### config.mk
export PLATFORM = asap7
export DESIGN_NAME = z80_branch_seq
export DESIGN_NICKNAME = d
export VERILOG_FILES = /design/src/rtl/z80_pkg.sv /design/src/rtl/z80_ras.sv /design/src/rtl/z80_branch_seq.sv
export SDC_FILE = /design/constraint.sdc
export NUM_CORES = 1
export LEC_CHECK = 0
export BUFFER_PORTS_ARGS = -buffer_cell BUFx3_ASAP7_75t_R
export CAP_MARGIN = 20
export CORE_ASPECT_RATIO = 1.1
export CORE_MARGIN = 1.5
export CORE_UTILIZATION = 66
export CORNER = BC
export CTS_CLUSTER_DIAMETER = 8
export DETAILED_ROUTE_END_ITERATION = 10
export PLACE_DENSITY = 0.88
export SYNTH_ARGS = -nofsm -noshare
export SYNTH_HDL_FRONTEND = slang
export SYNTH_SLANG_ARGS = --single-unit
### constraint.sdc
# times in ps, capacitances in fF
create_clock -name clk -period 992 [get_ports clk]
set_input_delay 198.4 -clock clk [delete_from_list [all_inputs] [get_ports clk]]
set_output_delay 198.4 -clock clk [all_outputs]
set_load 2 [all_outputs]
### src/rtl/z80_pkg.sv
// Shared Z80 definitions: branch op encoding, flag bit positions and
// branch-sequencer state encoding.
package z80_pkg;

  typedef enum logic [2:0] {
    OP_JP_CC   = 3'd0,
    OP_JR_CC   = 3'd1,
    OP_CALL    = 3'd2,
    OP_CALL_CC = 3'd3,
    OP_RET     = 3'd4,
    OP_RET_CC  = 3'd5,
    OP_RST     = 3'd6,
    OP_NONE    = 3'd7
  } op_e;

  localparam logic [2:0] FLAG_Z  = 3'd6;
  localparam logic [2:0] FLAG_C  = 3'd0;
  localparam logic [2:0] FLAG_PV = 3'd2;
  localparam logic [2:0] FLAG_S  = 3'd7;

  typedef enum logic [2:0] {
    IDLE    = 3'd0,
    EVAL    = 3'd1,
    PUSH_HI = 3'd2,
    PUSH_LO = 3'd3,
    POP_LO  = 3'd4,
    POP_HI  = 3'd5,
    FIN     = 3'd6
  } state_e;

  // cond[2:1] picks the flag, cond[0] is the required flag value
  function automatic logic [2:0] flag_index(input logic [1:0] sel);
    case (sel)
      2'd0:    return FLAG_Z;
      2'd1:    return FLAG_C;
      2'd2:    return FLAG_PV;
      default: return FLAG_S;
    endcase
  endfunction

endpackage

### src/rtl/z80_ras.sv
// Shadow return-address stack: circular buffer whose oldest entry is
// overwritten on a push when full; count saturates at DEPTH.
module z80_ras #(
  parameter int DEPTH = 8,
  parameter int W     = 16,
  localparam int PTR_W = (DEPTH > 1) ? $clog2(DEPTH) : 1,
  localparam int CNT_W = $clog2(DEPTH + 1)
) (
  input  logic             clk,
  input  logic             reset,
  input  logic             push,
  input  logic             pop,
  input  logic [W-1:0]     push_data,
  output logic [W-1:0]     data,
  output logic [CNT_W-1:0] count
);

  localparam logic [PTR_W-1:0] LAST = PTR_W'(DEPTH - 1);
  localparam logic [CNT_W-1:0] FULL = CNT_W'(DEPTH);

  logic [W-1:0]     entries [DEPTH];
  logic [PTR_W-1:0] ptr;
  logic [PTR_W-1:0] ptr_inc;
  logic [PTR_W-1:0] ptr_dec;

  // ptr is the next write slot; the top of stack sits just below it
  always_comb begin
    ptr_inc = (ptr == LAST) ? '0 : ptr + 1'b1;
    ptr_dec = (ptr == '0) ? LAST : ptr - 1'b1;
  end

  assign data = entries[ptr_dec];

  always_ff @(posedge clk or posedge reset) begin
    if (reset) begin
      ptr   <= '0;
      count <= '0;
    end else if (push) begin
      ptr <= ptr_inc;
      if (count != FULL) count <= count + 1'b1;
    end else if (pop && count != '0) begin
      ptr   <= ptr_dec;
      count <= count - 1'b1;
    end
  end

  always_ff @(posedge clk) begin
    if (push) entries[ptr] <= push_data;
  end

endmodule

### src/rtl/z80_branch_seq.sv
// Z80 conditional jump/call/return/restart sequencer with stack bus cycles
// and an optional shadow return-address stack for return checking.
module z80_branch_seq
  import z80_pkg::*;
#(
  parameter int ADDR_W    = 16,
  parameter int RAS_DEPTH = 8
) (
  input  logic              clk,
  input  logic              reset,
  input  logic              start,
  input  logic [2:0]        op,
  input  logic [2:0]        cond,
  input  logic [ADDR_W-1:0] nn,
  input  logic [7:0]        f_in,
  input  logic [ADDR_W-1:0] ip_in,
  input  logic [ADDR_W-1:0] sp_in,
  output logic              mem_req,
  output logic              mem_we,
  output logic [ADDR_W-1:0] mem_addr,
  output logic [7:0]        mem_wdata,
  input  logic [7:0]        mem_rdata,
  input  logic              mem_ack,
  output logic              busy,
  output logic              done,
  output logic              taken,
  output logic [ADDR_W-1:0] ip_out,
  output logic [ADDR_W-1:0] sp_out,
  output logic              ras_mismatch
);

  localparam int CNT_W = (RAS_DEPTH > 0) ? $clog2(RAS_DEPTH + 1) : 1;

  state_e            state, state_nxt;
  op_e               op_r;
  logic [2:0]        cond_r;
  logic [ADDR_W-1:0] nn_r, ip_r, sp_r;
  logic [7:0]        f_r, lo_r;
  logic              taken_r;
  logic [ADDR_W-1:0] ip_res, sp_res;

  logic              met, cond_ok, is_push, is_pop;
  logic [ADDR_W-1:0] ret_addr, target_ip, fall_ip, taken_sp, jr_disp;

  logic              ras_push, ras_pop;
  logic [ADDR_W-1:0] ras_top;
  logic [CNT_W-1:0]  ras_count;

  always_comb begin
    met      = (f_r[flag_index(cond_r[2:1])] == cond_r[0]);
    jr_disp  = {{(ADDR_W-8){nn_r[7]}}, nn_r[7:0]};
    ret_addr = (op_r == OP_RST) ? ip_r + ADDR_W'(1) : ip_r + ADDR_W'(3);
    cond_ok  = 1'b0;
    is_push  = 1'b0;
    is_pop   = 1'b0;
    fall_ip  = ip_r + ADDR_W'(1);
    target_ip = ip_r + ADDR_W'(1);
    case (op_r)
      OP_JP_CC:   begin cond_ok = met;  target_ip = nn_r; fall_ip = ip_r + ADDR_W'(3); end
      OP_JR_CC:   begin cond_ok = met;  target_ip = ip_r + ADDR_W'(2) + jr_disp;
                        fall_ip = ip_r + ADDR_W'(2); end
      OP_CALL:    begin cond_ok = 1'b1; is_push = 1'b1; target_ip = nn_r; end
      OP_CALL_CC: begin cond_ok = met;  is_push = 1'b1; target_ip = nn_r;
                        fall_ip = ip_r + ADDR_W'(3); end
      OP_RET:     begin cond_ok = 1'b1; is_pop = 1'b1; end
      OP_RET_CC:  begin cond_ok = met;  is_pop = 1'b1; end
      OP_RST:     begin cond_ok = 1'b1; is_push = 1'b1; target_ip = ADDR_W'({cond_r, 3'b000}); end
      default:    ;
    endcase
    taken_sp = is_push ? sp_r - ADDR_W'(2) : (is_pop ? sp_r + ADDR_W'(2) : sp_r);
  end

  always_ff @(posedge clk or posedge reset) begin
    if (reset) state <= IDLE;
    else       state <= state_nxt;
  end

  // Bus signals come straight from the state so reset drops mem_req at once
  always_comb begin
    state_nxt = state;
    mem_req   = 1'b0;
    mem_we    = 1'b0;
    mem_addr  = '0;
    mem_wdata = 8'h00;
    case (state)
      IDLE:    if (start) state_nxt = EVAL;
      EVAL:    state_nxt = (cond_ok && is_push) ? PUSH_HI :
                           (cond_ok && is_pop)  ? POP_LO  : FIN;
      PUSH_HI: begin
        mem_req   = 1'b1;
        mem_we    = 1'b1;
        mem_addr  = sp_r - ADDR_W'(1);
        mem_wdata = 8'(ret_addr >> 8);
        if (mem_ack) state_nxt = PUSH_LO;
      end
      PUSH_LO: begin
        mem_req   = 1'b1;
        mem_we    = 1'b1;
        mem_addr  = sp_r - ADDR_W'(2);
        mem_wdata = ret_addr[7:0];
        if (mem_ack) state_nxt = FIN;
      end
      POP_LO: begin
        mem_req  = 1'b1;
        mem_addr = sp_r;
        if (mem_ack) state_nxt = POP_HI;
      end
      POP_HI: begin
        mem_req  = 1'b1;
        mem_addr = sp_r + ADDR_W'(1);
        if (mem_ack) state_nxt = FIN;
      end
      FIN:     state_nxt = IDLE;
      default: state_nxt = IDLE;
    endcase
  end

  always_ff @(posedge clk or posedge reset) begin
    if (reset) begin
      op_r    <= OP_NONE;
      cond_r  <= '0;
      nn_r    <= '0;
      f_r     <= '0;
      ip_r    <= '0;
      sp_r    <= '0;
      lo_r    <= '0;
      taken_r <= 1'b0;
      ip_res  <= '0;
      sp_res  <= '0;
    end else begin
      case (state)
        IDLE: if (start) begin
          op_r   <= op_e'(op);
          cond_r <= cond;
          nn_r   <= nn;
          f_r    <= f_in;
          ip_r   <= ip_in;
          sp_r   <= sp_in;
        end
        EVAL: begin
          taken_r <= cond_ok;
          ip_res  <= cond_ok ? target_ip : fall_ip;
          sp_res  <= cond_ok ? taken_sp : sp_r;
        end
        POP_LO: if (mem_ack) lo_r <= mem_rdata;
        POP_HI: if (mem_ack) ip_res <= ADDR_W'({mem_rdata, lo_r});
        default: ;
      endcase
    end
  end

  assign busy   = (state != IDLE);
  assign done   = (state == FIN);
  assign taken  = taken_r;
  assign ip_out = ip_res;
  assign sp_out = sp_res;

  assign ras_push     = done && taken_r && is_push;
  assign ras_pop      = done && taken_r && is_pop && (ras_count != '0);
  assign ras_mismatch = ras_pop && (ras_top != ip_res);

  if (RAS_DEPTH > 0) begin : g_ras
    z80_ras #(
      .DEPTH(RAS_DEPTH),
      .W    (ADDR_W)
    ) u_ras (
      .clk      (clk),
      .reset    (reset),
      .push     (ras_push),
      .pop      (ras_pop),
      .push_data(ret_addr),
      .data     (ras_top),
      .count    (ras_count)
    );
  end else begin : g_no_ras
    assign ras_top   = '0;
    assign ras_count = '0;
  end

endmodule

-- Word level (Yosys, flattened, before mapping)
Memory sizes are Yosys's and may differ from the RTL's.
Index checks and enable logic that the tools add are counted.
- $add $sub $neg: 12
- $lt $le $gt $ge: 1
- equal/unequal tests: 24
- muxes and demuxes: 35
- reduce and logical (&&, ||, !) cells: 30
- operators with widths (kind ; number):
    16-bit two-way mux ; 6
    16-bit one-hot mux with 2 select lines ; 2
    16-bit one-hot mux with 4 select lines ; 1
    16-bit by 2-bit adder with 16-bit output, second input constant ; 3
    16-bit one-hot mux with 3 select lines ; 1
    16-bit by 1-bit adder with 16-bit output, second input constant ; 2
    3-bit two-way mux ; 9
    3-bit equality test, second input constant ; 7
    16-bit adder ; 1
    16-bit != test ; 1
    8-bit one-hot mux with 2 select lines ; 1
    16-bit by 1-bit subtractor with 16-bit output, second input constant ; 1
    16-bit by 2-bit subtractor with 16-bit output, second input constant ; 1
    3-bit one-hot mux with 5 select lines ; 1
    3-bit by 2-bit equality test with 1-bit output, second input constant ; 4
    4-bit two-way mux ; 3
    2-bit != test, second input constant ; 5
    3-bit zero test ; 3
    3-bit one-hot mux with 3 select lines ; 1
    3-bit OR reduction ; 3
    1-bit logical AND ; 8
    2-bit AND reduction ; 4
    2-bit OR reduction ; 4
    4-bit OR reduction ; 2
    20 further kinds ; 28
- register bits: 113
- RAM bits: 128
- input port bits: 74
- output and inout bits: 62
- word-level logic and storage cells: 116
- memories kept: 1
- memories (memory ; depth ; bits a word ; read ports ; clocked after Yosys merged registers in ; wr ports ; RTL line ; source):
    g_ras.u_ras.entries ; 8 ; 16 ; 1 ; 0 ; 1 ; z80_ras.sv:21 ; logic [W-1:0] entries [DEPTH];

-- Longest topological paths before layout
Gate-level depths: netlist of run 1.
- depth after elaboration: 10
- mapped depth: 16
- gate-level depth less buffers: 13

-- Modules after synthesis
A second synthesis of run 1 with hierarchy kept.
- cell total of the unflattened synthesis: 1830
- area, all modules: 236.808 um2
- modules (own cells, without submodules) (module ; instances ; cells an instance ; area an instance (um2) ; seq. area each (um2)):
    z80_branch_seq ; 1 ; 1162 ; 145.436 ; 38.666
    z80_ras ; 1 ; 668 ; 91.373 ; 39.978

-- Worst setup path after synthesis of run 1
No wires, ideal clock.
- path type: register to output
- from: register state[1]
- to: output mem_addr[14]
- arrival time: 447.0 ps
- data required time: 793.6 ps
- slack: 346.6 ps
- cell stages (with the launch flop): 17
- path buffers: 4
- cells stage by stage: DFFASRHQNx1 BUFx2 AND3x1 BUFx2 INVx1 BUFx2 BUFx2 FAx1 AND4x1 AO21x1 AO32x1 OR4x1 AO32x1 OR4x1 AO32x1 AND3x1 OR4x1
- longest elaborated chain between the ends: 2
- elaborated cells between the ends (all ways): 5
- those cells by class: eq/ne (4); mux (1)
- ends and longest elaborated chain (element ; RTL line ; source):
    start, declared ; z80_branch_seq.sv:34 ; state_e state, state_nxt;
    start signal, assigned ; z80_branch_seq.sv:75 ; else state <= state_nxt;
    3-bit equality test or 3-bit by 2-bit equality test with 1-bit output (tied branches) ; z80_branch_seq.sv:85 ; case (state)
    16-bit one-hot mux with 4 select lines (*) ; z80_branch_seq.sv:85 ;
    end, declared ; z80_branch_seq.sv:20 ; output logic [ADDR_W-1:0] mem_addr,
Mark *: on every way between the ends. The rest lies on a longest branch, timed or not.

-- Worst setup path after layout of run 1
- from: register state[0]
- to: output mem_addr[14]
Same word-level chain as after synthesis.

==> impl_metrics.yaml, run 1 <==
outcome:
  status: "complete, no violations"
finish:
  finalNonFillerCells: 2167
  nFillCells: 1777
  regArea_sq_um: 78.6
  area_growth_pct: 7.38
  layout_commonest_cell: "OA21x2"
  multi_input_area_sq_um: 141
  final_nets: 2078
  drive_gt1_frac: 0.385
  n_antenna_cell: 0
  mostFrequentLayoutCells: "OA21x2 (262), NAND2x1 (250), AO21x1 (160)"
synthesis:
  synthCells: 1878
  async_flop_share: 0.460
  seq_area_frac_synth: 0.331
  ys_warn_count: 1
  syn_avg_cell_area_sq_um: 0.127
  synth_area_sq_um: 238
  ys_ff_latch: 237
  synth_cell_types: 45
  ys.flop_type: "DFFHQNx1"
worst_setup_path:
  reg2regPathDepth: 9
  critical_path.endpoint_type: "output port"
  critPathMaxFanout: 29
  start_kind: "flop"
  cp_top_family: "simple AND/OR/NAND/NOR gates"
  r2r_start: "ip_r[1]"
  cp_slowest_cell: "DFFASRHQNx1"
  cp_data_arrival_time_ps: 612
  cp.depth: 15
  cpPeakStageDelay_ps: 111
  critical_path_buf_inv_count: 4
  path_cells: "INVx1 > AND3x1 > INVx1 > BUFx3 > FAx1 > AND4x1 > AO21x1 > AO32x1 > OR4x1 > AO32x1 > OR4x1 > AO32x1 > AND3x1 > OR4x1 > BUFx3"
  critPathLaunch: "state[0]"
  setup.worst_path.class: "flop to output port"
  required_ps: 794
placed_design:
  dp_hpwl_um: 3700
  place_congestion: 0.589
  portBuffers: 131
  dp_cells: 2112
detailed_routing:
  postRouteAntennaNets: 0
  drt_wl_total_um: 5220
  wire_per_inst_um: 2.41
  drt_iter0_drc: 519
  drc: 0
  dr.pass1.iters: 4
  route.vias.total: 17700
  avgViaCountPerCell: 8.19
clocking:
  clkSlewWorstSetupHoldPaths_ps: 13
  ctsHtreeMaxLevel: 1
  cts_buffers: 28
  post_cts_resized: 0
  cts_sinks: 237
  cts_root_buf: "BUFx4"
  cts_tree: "built"
  postCtsSetupBuffers: 0
  cts_hold_buf: 0
  clock_latency_ps: 76
  clockBufferDepth: 3
timing:
  fin_crit_sh: 0.816
  final.setup.tns_ps: 0
  min_period_ps: 810
  slew_violations: 0
  fin_worst_skew_ps: 5.85
  fmax_ghz: 1.23
  setup_violations: 0
  tightest_slew_ps: 261
  hold_viol: 0
  worst_slew_margin_rel: 0.186
  rsz0062_at_grt: "false"
global_route:
  grt_pass1_wl_um: 8130
  track_usage: 0.125
  grt_max_degree: 110
  grt_pass1_vias: 15600
  globalRouteOverflowTotal: 0
flow_run:
  drv_cap: 0
floorplan:
  die_y_um: 22.9
  num_rows: 73
  core_sq_um: 355
  die_x_um: 21.1
  start_util: 0.669
  die_area_sq_um: 483
  io_pins: 136
power:
  total_power_uw: 2910
  p_per_area_mw_per_mm2: 11400
  p_leak_uw: 0.163
  ir_worst_vdd_mv: 3.06
worst_hold_path:
  worst_hold_path.num_cells: 1
  hold_start: "ip_out[4]"
  hold_class: "flop to flop"
layout make-up:
type,count,area share
multi-input combinational,1344,0.553
sequential,237,0.308
timing repair buffer,141,0.0504
clock buffer,47,0.0277
inverter,138,0.0237
tie,109,0.0187
tap,146,0.0167
clock inverter,5,0.00154
synth_stat cells, types with 44 or more instances:
cell / n / share of area
OA21x2: 262 / 0.11
NAND2x1: 251 / 0.092
AO21x1: 160 / 0.059
BUFx2: 149 / 0.046
INVx1: 137 / 0.025
DFFHQNx1: 128 / 0.16
DFFASRHQNx1: 109 / 0.17
XNOR2x2: 96 / 0.065
OA211x2: 80 / 0.039
OR3x1: 60 / 0.022
AND2x2: 53 / 0.019
AND3x1: 51 / 0.019
OR2x2: 50 / 0.018
OAI21x1: 47 / 0.023
NOR2x1: 44 / 0.016
power breakdown:
part / switching (uW) / internal, uW / leakage, uW
sequential: 197 / 544 / 0.0292
clock: 132 / 180 / 0.00624
combinational: 851 / 1010 / 0.128
total: 1180 / 1730 / 0.163
per-layer routing:
layer / GRT usage / vias to the layer above / routed length [um]
M7: 0 / - / 0
M6: 0 / 0 / 0
M5: 0.0244 / 2 / 149
M4: 0.0283 / 157 / 692
M3: 0.271 / 1400 / 2690
M2: 0.282 / 9594 / 1680
M1: - / 6591 / -
metrics by stage:
stage	setup WS [ps]	util	hold WS, ps	cell area (sq um)
after floorplan	347	-	38.0	243
after global placement	274	0.695	39.5	247
after detailed placement	269	0.695	41.7	247
after CTS	187	0.716	42.0	255
after global routing	165	0.718	44.4	255
final	182	0.718	42.4	255
sequential cells by signal, summed over array words and instances (netlist names), 3 cells and up:
| name | cells |
|---|---|
| ip_r | 16 |
| g_ras.u_ras.count | 4 |
| cond_r | 3 |
| state | 3 |
| g_ras.u_ras.ptr | 3 |
| ip_out | 16 |
| lo_r | 8 |
| f_r | 4 |
| sp_r | 16 |
| nn_r | 16 |
| g_ras.u_ras.entries | 128 |
| sp_out | 16 |
| op_r | 3 |
path summary, 6_finish.rpt:
| kind | endpoint | slack (ps) |
|---|---|---|
| worst min-delay path | ip_out[4] | 42 |
| max in group asynchronous | op_r[1] | 744 |
| worst min register to register | ip_out[4] | 42 |
| worst max register to register | ip_out[14] | 547 |
| min in group asynchronous | sp_r[12] | 129 |
| worst max-delay path | mem_addr[14] | 182 |
kinds of logic (layout without fill, tap and decap cells):
logic type,after synthesis,count (layout),share of synthesized area
flops,237,237,0.331
other cells,1,109,0.000184
fa+ha+maj,10,10,0.00705
xor+xnor,118,118,0.0798
compound gates,650,650,0.293
simple gates,566,566,0.214
buf+inv,296,331,0.0752
Note: power is estimated with default switching activity, not from simulation.
==> run 2: changes to the inputs <==
--- a/config.mk
+++ b/config.mk
@@ -9,11 +9,11 @@
 export CAP_MARGIN = 20
 export CORE_ASPECT_RATIO = 1.1
 export CORE_MARGIN = 1.5
-export CORE_UTILIZATION = 66
+export CORE_UTILIZATION = 61
 export CORNER = BC
 export CTS_CLUSTER_DIAMETER = 8
 export DETAILED_ROUTE_END_ITERATION = 10
-export PLACE_DENSITY = 0.88
+export PLACE_DENSITY = 0.82
 export SYNTH_ARGS = -nofsm -noshare
 export SYNTH_HDL_FRONTEND = slang
 export SYNTH_SLANG_ARGS = --single-unit
==> constraint.sdc (replaced) <==
# times in ps, capacitances in fF
create_clock -name clk -period 750 [get_ports clk]
set_input_delay 150 -clock clk [delete_from_list [all_inputs] [get_ports clk]]
set_output_delay 150 -clock clk [all_outputs]
set_load 2 [all_outputs]
==> run 2 against run 1 <==
Against the previous run: setup slack lost 120 ps; wire length grew 3.0%; final cell count grew 0.46%; clock power grew 29%; cell area grew 0.22%; combinational power grew 33%; clock skew grew 0.33 ps; critical endpoint unchanged; largest power group unchanged.
==> impl_metrics.yaml, run 2 (synthesized netlist as in run 1, its figures left out) <==
floorplan:
  num_rows: 76
  start_util: 0.617
  core_sq_um: 386
  die_y_um: 23.7
  die_x_um: 21.8
  die_area_sq_um: 518
  io_pins: 136
worst_hold_path:
  hold_class: "flop to flop"
  hold_end: "ip_out[4]"
  hold_start: "ip_out[4]"
  worst_hold_path.num_cells: 1
detailed_routing:
  postRouteAntennaNets: 0
  drc: 0
  route.vias.total: 17800
  wire_per_inst_um: 2.47
  avgViaCountPerCell: 8.18
  drt_wl_total_um: 5380
  dr.pass1.iters: 4
  drt_iter0_drc: 417
global_route:
  track_usage: 0.120
  grt_pass1_wl_um: 8210
  grt_max_degree: 119
  globalRouteOverflowTotal: 0
  grt_pass1_vias: 15400
clocking:
  post_cts_resized: 0
  cts_buffers: 28
  clockBufferDepth: 3
  cts_tree: "built"
  cts_root_buf: "BUFx4"
  cts_hold_buf: 0
  postCtsSetupBuffers: 0
  cts_sinks: 237
  clock_latency_ps: 79
  ctsHtreeMaxLevel: 1
  clkSlewWorstSetupHoldPaths_ps: 13
timing:
  final.setup.tns_ps: 0
  rsz0062_at_grt: "false"
  worst_hold_slack_ps: 41.6
  min_period_ps: 685
  fin_worst_skew_ps: 6.18
  worst_slew_margin_rel: 0.00391
  hold_viol: 0
  fmax_ghz: 1.46
  slew_violations: 0
  fin_crit_sh: 0.913
  setup_violations: 0
  tightest_slew_ps: 319
finish:
  area_growth_pct: 7.62
  mostFrequentLayoutCells: "OA21x2 (262), NAND2x1 (250), AO21x1 (160)"
  drive_gt1_frac: 0.386
  n_antenna_cell: 0
  largest-register: "g_ras.u_ras.entries"
  largest_register_ffs: 128
  layout_commonest_cell: "OA21x2"
  final_nets: 2083
worst_setup_path:
  setup.worst_path.class: "flop to output port"
  critPathMaxFanout: 29
  reg2reg_to: "g_ras.u_ras.entries[3][15]"
  required_ps: 600
  cpPeakStageDelay_ps: 71
  r2r_start: "op_r[1]"
  reg2regPathDepth: 8
  path_cells: "BUFx3 > INVx1 > AND3x1 > INVx1 > FAx1 > AND4x1 > AO21x1 > AO32x1 > OR4x1 > AO32x1 > OR4x1 > AO32x1 > AND3x1 > OR4x1 > BUFx3"
  critical_path_buf_inv_count: 4
  critical_path.endpoint_type: "output port"
  cp_data_arrival_time_ps: 535
  cp_slowest_cell: "INVx1"
  cp_top_family: "simple AND/OR/NAND/NOR gates"
  start_kind: "flop"
  ff2ff_setup_slack_ps: 328
power:
  ir_worst_vdd_mv: 3.99
  clockPowerShare: 0.105
  pwr-share-comb: 0.645
  switching_share: 0.407
  p_per_area_mw_per_mm2: 15000
  p_leak_uw: 0.164
  seqPwrFrac: 0.250
  internal_power_uw: 2280
  power.switching_uw: 1570
placed_design:
  place_congestion: 0.582
  portBuffers: 131
  dp_hpwl_um: 3740
outcome:
  status: "complete, no violations"
flow_run:
  drv_cap: 0
-- run 2: cell types whose count changed in the layout (fill, tap and decap cells not counted), sizes merged --
cell,delta
BUF,+4
-- run 2: layer usage --
layer  wire length (um)  part of all wire  global-route usage  up-vias
M7                    0                 0                   0        -
M6                    0                 0                   0        0
M5                  132             0.025              0.0216        0
M4                  639              0.12              0.0249      143
M3                 2730              0.51               0.256     1275
M2                 1880              0.35               0.279     9784
M1                    -                 -                   -     6599
-- run 2: power by group through the flow --
| stage | logic (uW) | clock network [uW] | registers [uW] |
|---|---|---|---|
| floorplan | 2290 | 0 | 831 |
| global placement | 2440 | 0 | 966 |
| detailed placement | 2460 | 0 | 969 |
| CTS | 2470 | 406 | 955 |
| global route | 2560 | 421 | 971 |
| finish | 2480 | 405 | 961 |
-- run 2: final cells by class --
| cell class | instances | area (sq um) |
|---|---|---|
| sequential | 237 | 78.6 |
| fill | 1992 | 130 |
| tie | 109 | 4.77 |
| inverter | 138 | 6.07 |
| multi-input combinational | 1344 | 141 |
| clock inverter | 5 | 0.365 |
| clock buffer | 46 | 6.77 |
| timing repair buffer | 146 | 13.6 |
| tap | 152 | 4.43 |
-- run 2: worst max-delay path by stage --
stage               slack, ps  cells past startpoint     start            to
global route               55                     15  state[0]  mem_addr[14]
floorplan                 153                     16  state[1]  mem_addr[14]
finish                     65                     15  state[0]  mem_addr[14]
CTS                        73                     15  state[0]  mem_addr[14]
global placement          164                     15  state[0]  mem_addr[14]
detailed placement        159                     15  state[0]  mem_addr[14]
-- run 2: per-stage QoR --
stage	instance area [sq um]	setup WS (ps)	power [uW]	std cells	util
2_1_floorplan	243	153	3120	1986	-
3_3_place_gp	248	164	3410	2122	0.643
3_5_place_dp	248	159	3430	2122	0.643
4_1_cts	255	73.2	3830	2173	0.661
5_1_grt	256	55.1	3960	2177	0.664
6_report	256	65.5	3850	2177	0.664
==> run 3: changes to the inputs <==
--- a/config.mk
+++ b/config.mk
@@ -5,6 +5,7 @@
 export SDC_FILE = /design/constraint.sdc
 export NUM_CORES = 1
 export LEC_CHECK = 0
+export ABC_AREA = 0
 export BUFFER_PORTS_ARGS = -buffer_cell BUFx3_ASAP7_75t_R
 export CAP_MARGIN = 20
 export CORE_ASPECT_RATIO = 1.1
@@ -16,4 +17,6 @@
 export PLACE_DENSITY = 0.82
 export SYNTH_ARGS = -nofsm -noshare
 export SYNTH_HDL_FRONTEND = slang
+export SYNTH_HIERARCHICAL = 1
+export SYNTH_MINIMUM_KEEP_SIZE = 0
 export SYNTH_SLANG_ARGS = --single-unit
==> run 3 against run 2 <==
Against the previous run: area after synthesis down 0.44%; combinational power down 11%; die area down 0.38%; sequential power down 2.9%; worst hold slack worse by 7.4 ps; largest power group unchanged; highest routed layer unchanged.
==> impl_metrics.yaml, run 3 <==
outcome:
  status: "complete, no violations"
synthesis:
  synth_area_leaders: "DFFASRHQNx1 (17%), DFFHQNx1 (16%), AO21x1 (8.9%), XNOR2x2 (5.6%), OA21x2 (5.5%)"
  ys_warn_count: 33
  async_flop_share: 0.460
  seq_area_frac_synth: 0.332
  yosysTopAreaCellShare: 0.174
  synth_cell_types: 54
  ys_ff_latch: 237
  synth_largest_area_cell: "DFFASRHQNx1"
  yosysMostFrequentCell: "AO21x1"
  synthCells: 1830
  syn_avg_cell_area_sq_um: 0.129
  ys.flop_type: "DFFHQNx1"
  synth.cells.most_frequent: "AO21x1 (240), BUFx2 (134), AND2x2 (128), DFFHQNx1 (128), OA21x2 (128)"
  synth_area_sq_um: 237
detailed_routing:
  dr.pass1.iters: 4
  drt_iter0_drc: 420
  avgViaCountPerCell: 8.36
  wire_per_inst_um: 2.59
  drc: 0
  route.vias.total: 17700
  postRouteAntennaNets: 0
  drt_wl_total_um: 5490
clocking:
  cts_root_buf: "BUFx4"
  clkSlewWorstSetupHoldPaths_ps: 12
  postCtsSetupBuffers: 0
  clockBufferDepth: 3
  cts_tree: "built"
  ctsHtreeMaxLevel: 1
  post_cts_resized: 0
  cts_sinks: 237
  clock_latency_ps: 77
  cts_hold_buf: 0
  cts_buffers: 29
worst_hold_path:
  hold_end: "g_ras.u_ras/entries[1][5]"
  hold_start: "g_ras.u_ras/entries[1][5]"
  hold_class: "flop to flop"
  worst_hold_path.num_cells: 1
worst_setup_path:
  path_cells: "INVx1 > AND3x1 > INVx1 > FAx1 > OR2x2 > OR3x1 > AO22x1 > AO21x1 > AOI22x1 > OA21x2 > AO221x1 > AND2x2 > AO211x2 > BUFx3"
  critical_path.endpoint_type: "output port"
  critPathMaxFanout: 18
  ff2ff_setup_slack_ps: 333
  required_ps: 600
  cp_data_arrival_time_ps: 511
  reg2reg_to: "ip_r[4]"
  reg2regPathDepth: 5
  cp_slowest_cell: "DFFASRHQNx1"
  start_kind: "flop"
  cpMostUsedCell: "INVx1"
  setup.worst_path.class: "flop to output port"
  cpPeakStageDelay_ps: 84
  r2r_start: "state[0]"
flow_run:
  drv_cap: 0
finish:
  fin_util: 0.660
  area_growth_pct: 7.10
  n_antenna_cell: 0
  finalInstanceArea_sq_um: 254
  largest-register: "g_ras.u_ras/entries"
  nFillCells: 1975
  drive_gt1_frac: 0.336
  largest_register_ffs: 128
  layout_commonest_cell: "AO21x1"
  finalNonFillerCells: 2121
  mostFrequentLayoutCells: "AO21x1 (240), BUFx3 (140), OA21x2 (128), AND2x2 (128), DFFHQNx1 (128)"
  final_nets: 2025
timing:
  worst_hold_slack_ps: 34.2
  fin_worst_skew_ps: 6.06
  slew_violations: 0
  hold_viol: 0
  fmax_ghz: 1.51
  setup_violations: 0
  fin_crit_sh: 0.882
  worst_slew_margin_rel: 0.299
  tightest_slew_ps: 224
  rsz0062_at_grt: "false"
  final.setup.tns_ps: 0
  min_period_ps: 661
placed_design:
  dpl_cell_area_sq_um: 246
  place_congestion: 0.588
  portBuffers: 131
  dp_hpwl_um: 3890
  dp_cells: 2068
global_route:
  grt_pass1_vias: 15600
  globalRouteOverflowTotal: 0
  track_usage: 0.124
  grt_max_degree: 63
  grt_pass1_wl_um: 8420
floorplan:
  io_pins: 136
  die_y_um: 23.7
  start_util: 0.616
  die_area_sq_um: 516
  num_rows: 76
  die_x_um: 21.8
  core_sq_um: 385
power:
  p_per_area_mw_per_mm2: 14100
  ir_worst_vdd_mv: 4.28
  p_leak_uw: 0.157
run 3: cell types whose count changed after synthesis, sizes merged, moves of 14 or more:
cell    previous run  this run
OA21             262       128
NAND2            251       120
OR2               50        29
NOR2              44       129
AOI211             4        24
XNOR2             99        85
INV              138       100
AND2              53       129
OA211             80        30
AO21             161       240
run 3: logic make-up (layout without fill, tap and decap cells):
group / after synthesis / after routing / synth area share
AO/OA/AOI/OAI: 619 / 619 / 0.288
flip-flops: 237 / 237 / 0.332
buffers and inverters: 264 / 296 / 0.0743
other: 2 / 109 / 0.000369
AND/OR/NAND/NOR: 594 / 594 / 0.227
XOR/XNOR: 106 / 106 / 0.0719
adder cells (fa/ha/maj): 8 / 8 / 0.00566
run 3: area by class of cell:
cell class,count,area (sq um),area share
Timing Repair Buffer,143,12.8,0.0505
Tie cell,109,4.77,0.0188
Clock buffer,45,7.36,0.0290
Sequential cell,237,78.6,0.310
Clock inverter,8,0.612,0.00241
Tap cell,152,4.43,0.0175
Multi-Input combinational cell,1327,141,0.554
Inverter,100,4.45,0.0175
run 3: worst max path at each step:
stage                     cells past startpoint           end  slack, ps  startpoint
after floorplan                              16  mem_addr[14]        204    state[0]
after global placement                       14  mem_addr[14]        181    state[0]
after detailed placement                     14  mem_addr[14]        176    state[0]
after CTS                                    14  mem_addr[14]         91    state[0]
after global routing                         14  mem_addr[14]         71    state[0]
final                                        14  mem_addr[14]         89    state[0]
run 3: per-layer routing:
metal	vias up	track usage	routed length, um
M4	143	0.0301	799
M3	1508	0.262	2750
M2	9581	0.288	1800
M7	-	0	0
M6	0	0	0
M5	0	0.0223	142
M1	6498	-	-
run 3: through the flow:
step | power [uW] | setup slack [ps]
final | 3570 | 88.6
after global routing | 3670 | 71.2
after CTS | 3550 | 91.3
after detailed placement | 3110 | 176
after global placement | 3090 | 181
after floorplan | 2850 | 204
run 3: report_power, final:
part	internal, uW	switching [uW]	leakage [uW]	total, uW
Combinational	1120	1070	0.122	2200
Clock	257	184	0.00682	441
Sequential	690	243	0.0292	933
Total	2070	1500	0.157	3570
run 3: critical path, delay by kind of cell, from the launching register on:
kind / cells / cell delay [ps]
buf+inv: 3 / 93
flops: 1 / 84
compound gates: 6 / 121
fa+ha+maj: 1 / 41
simple gates: 4 / 92
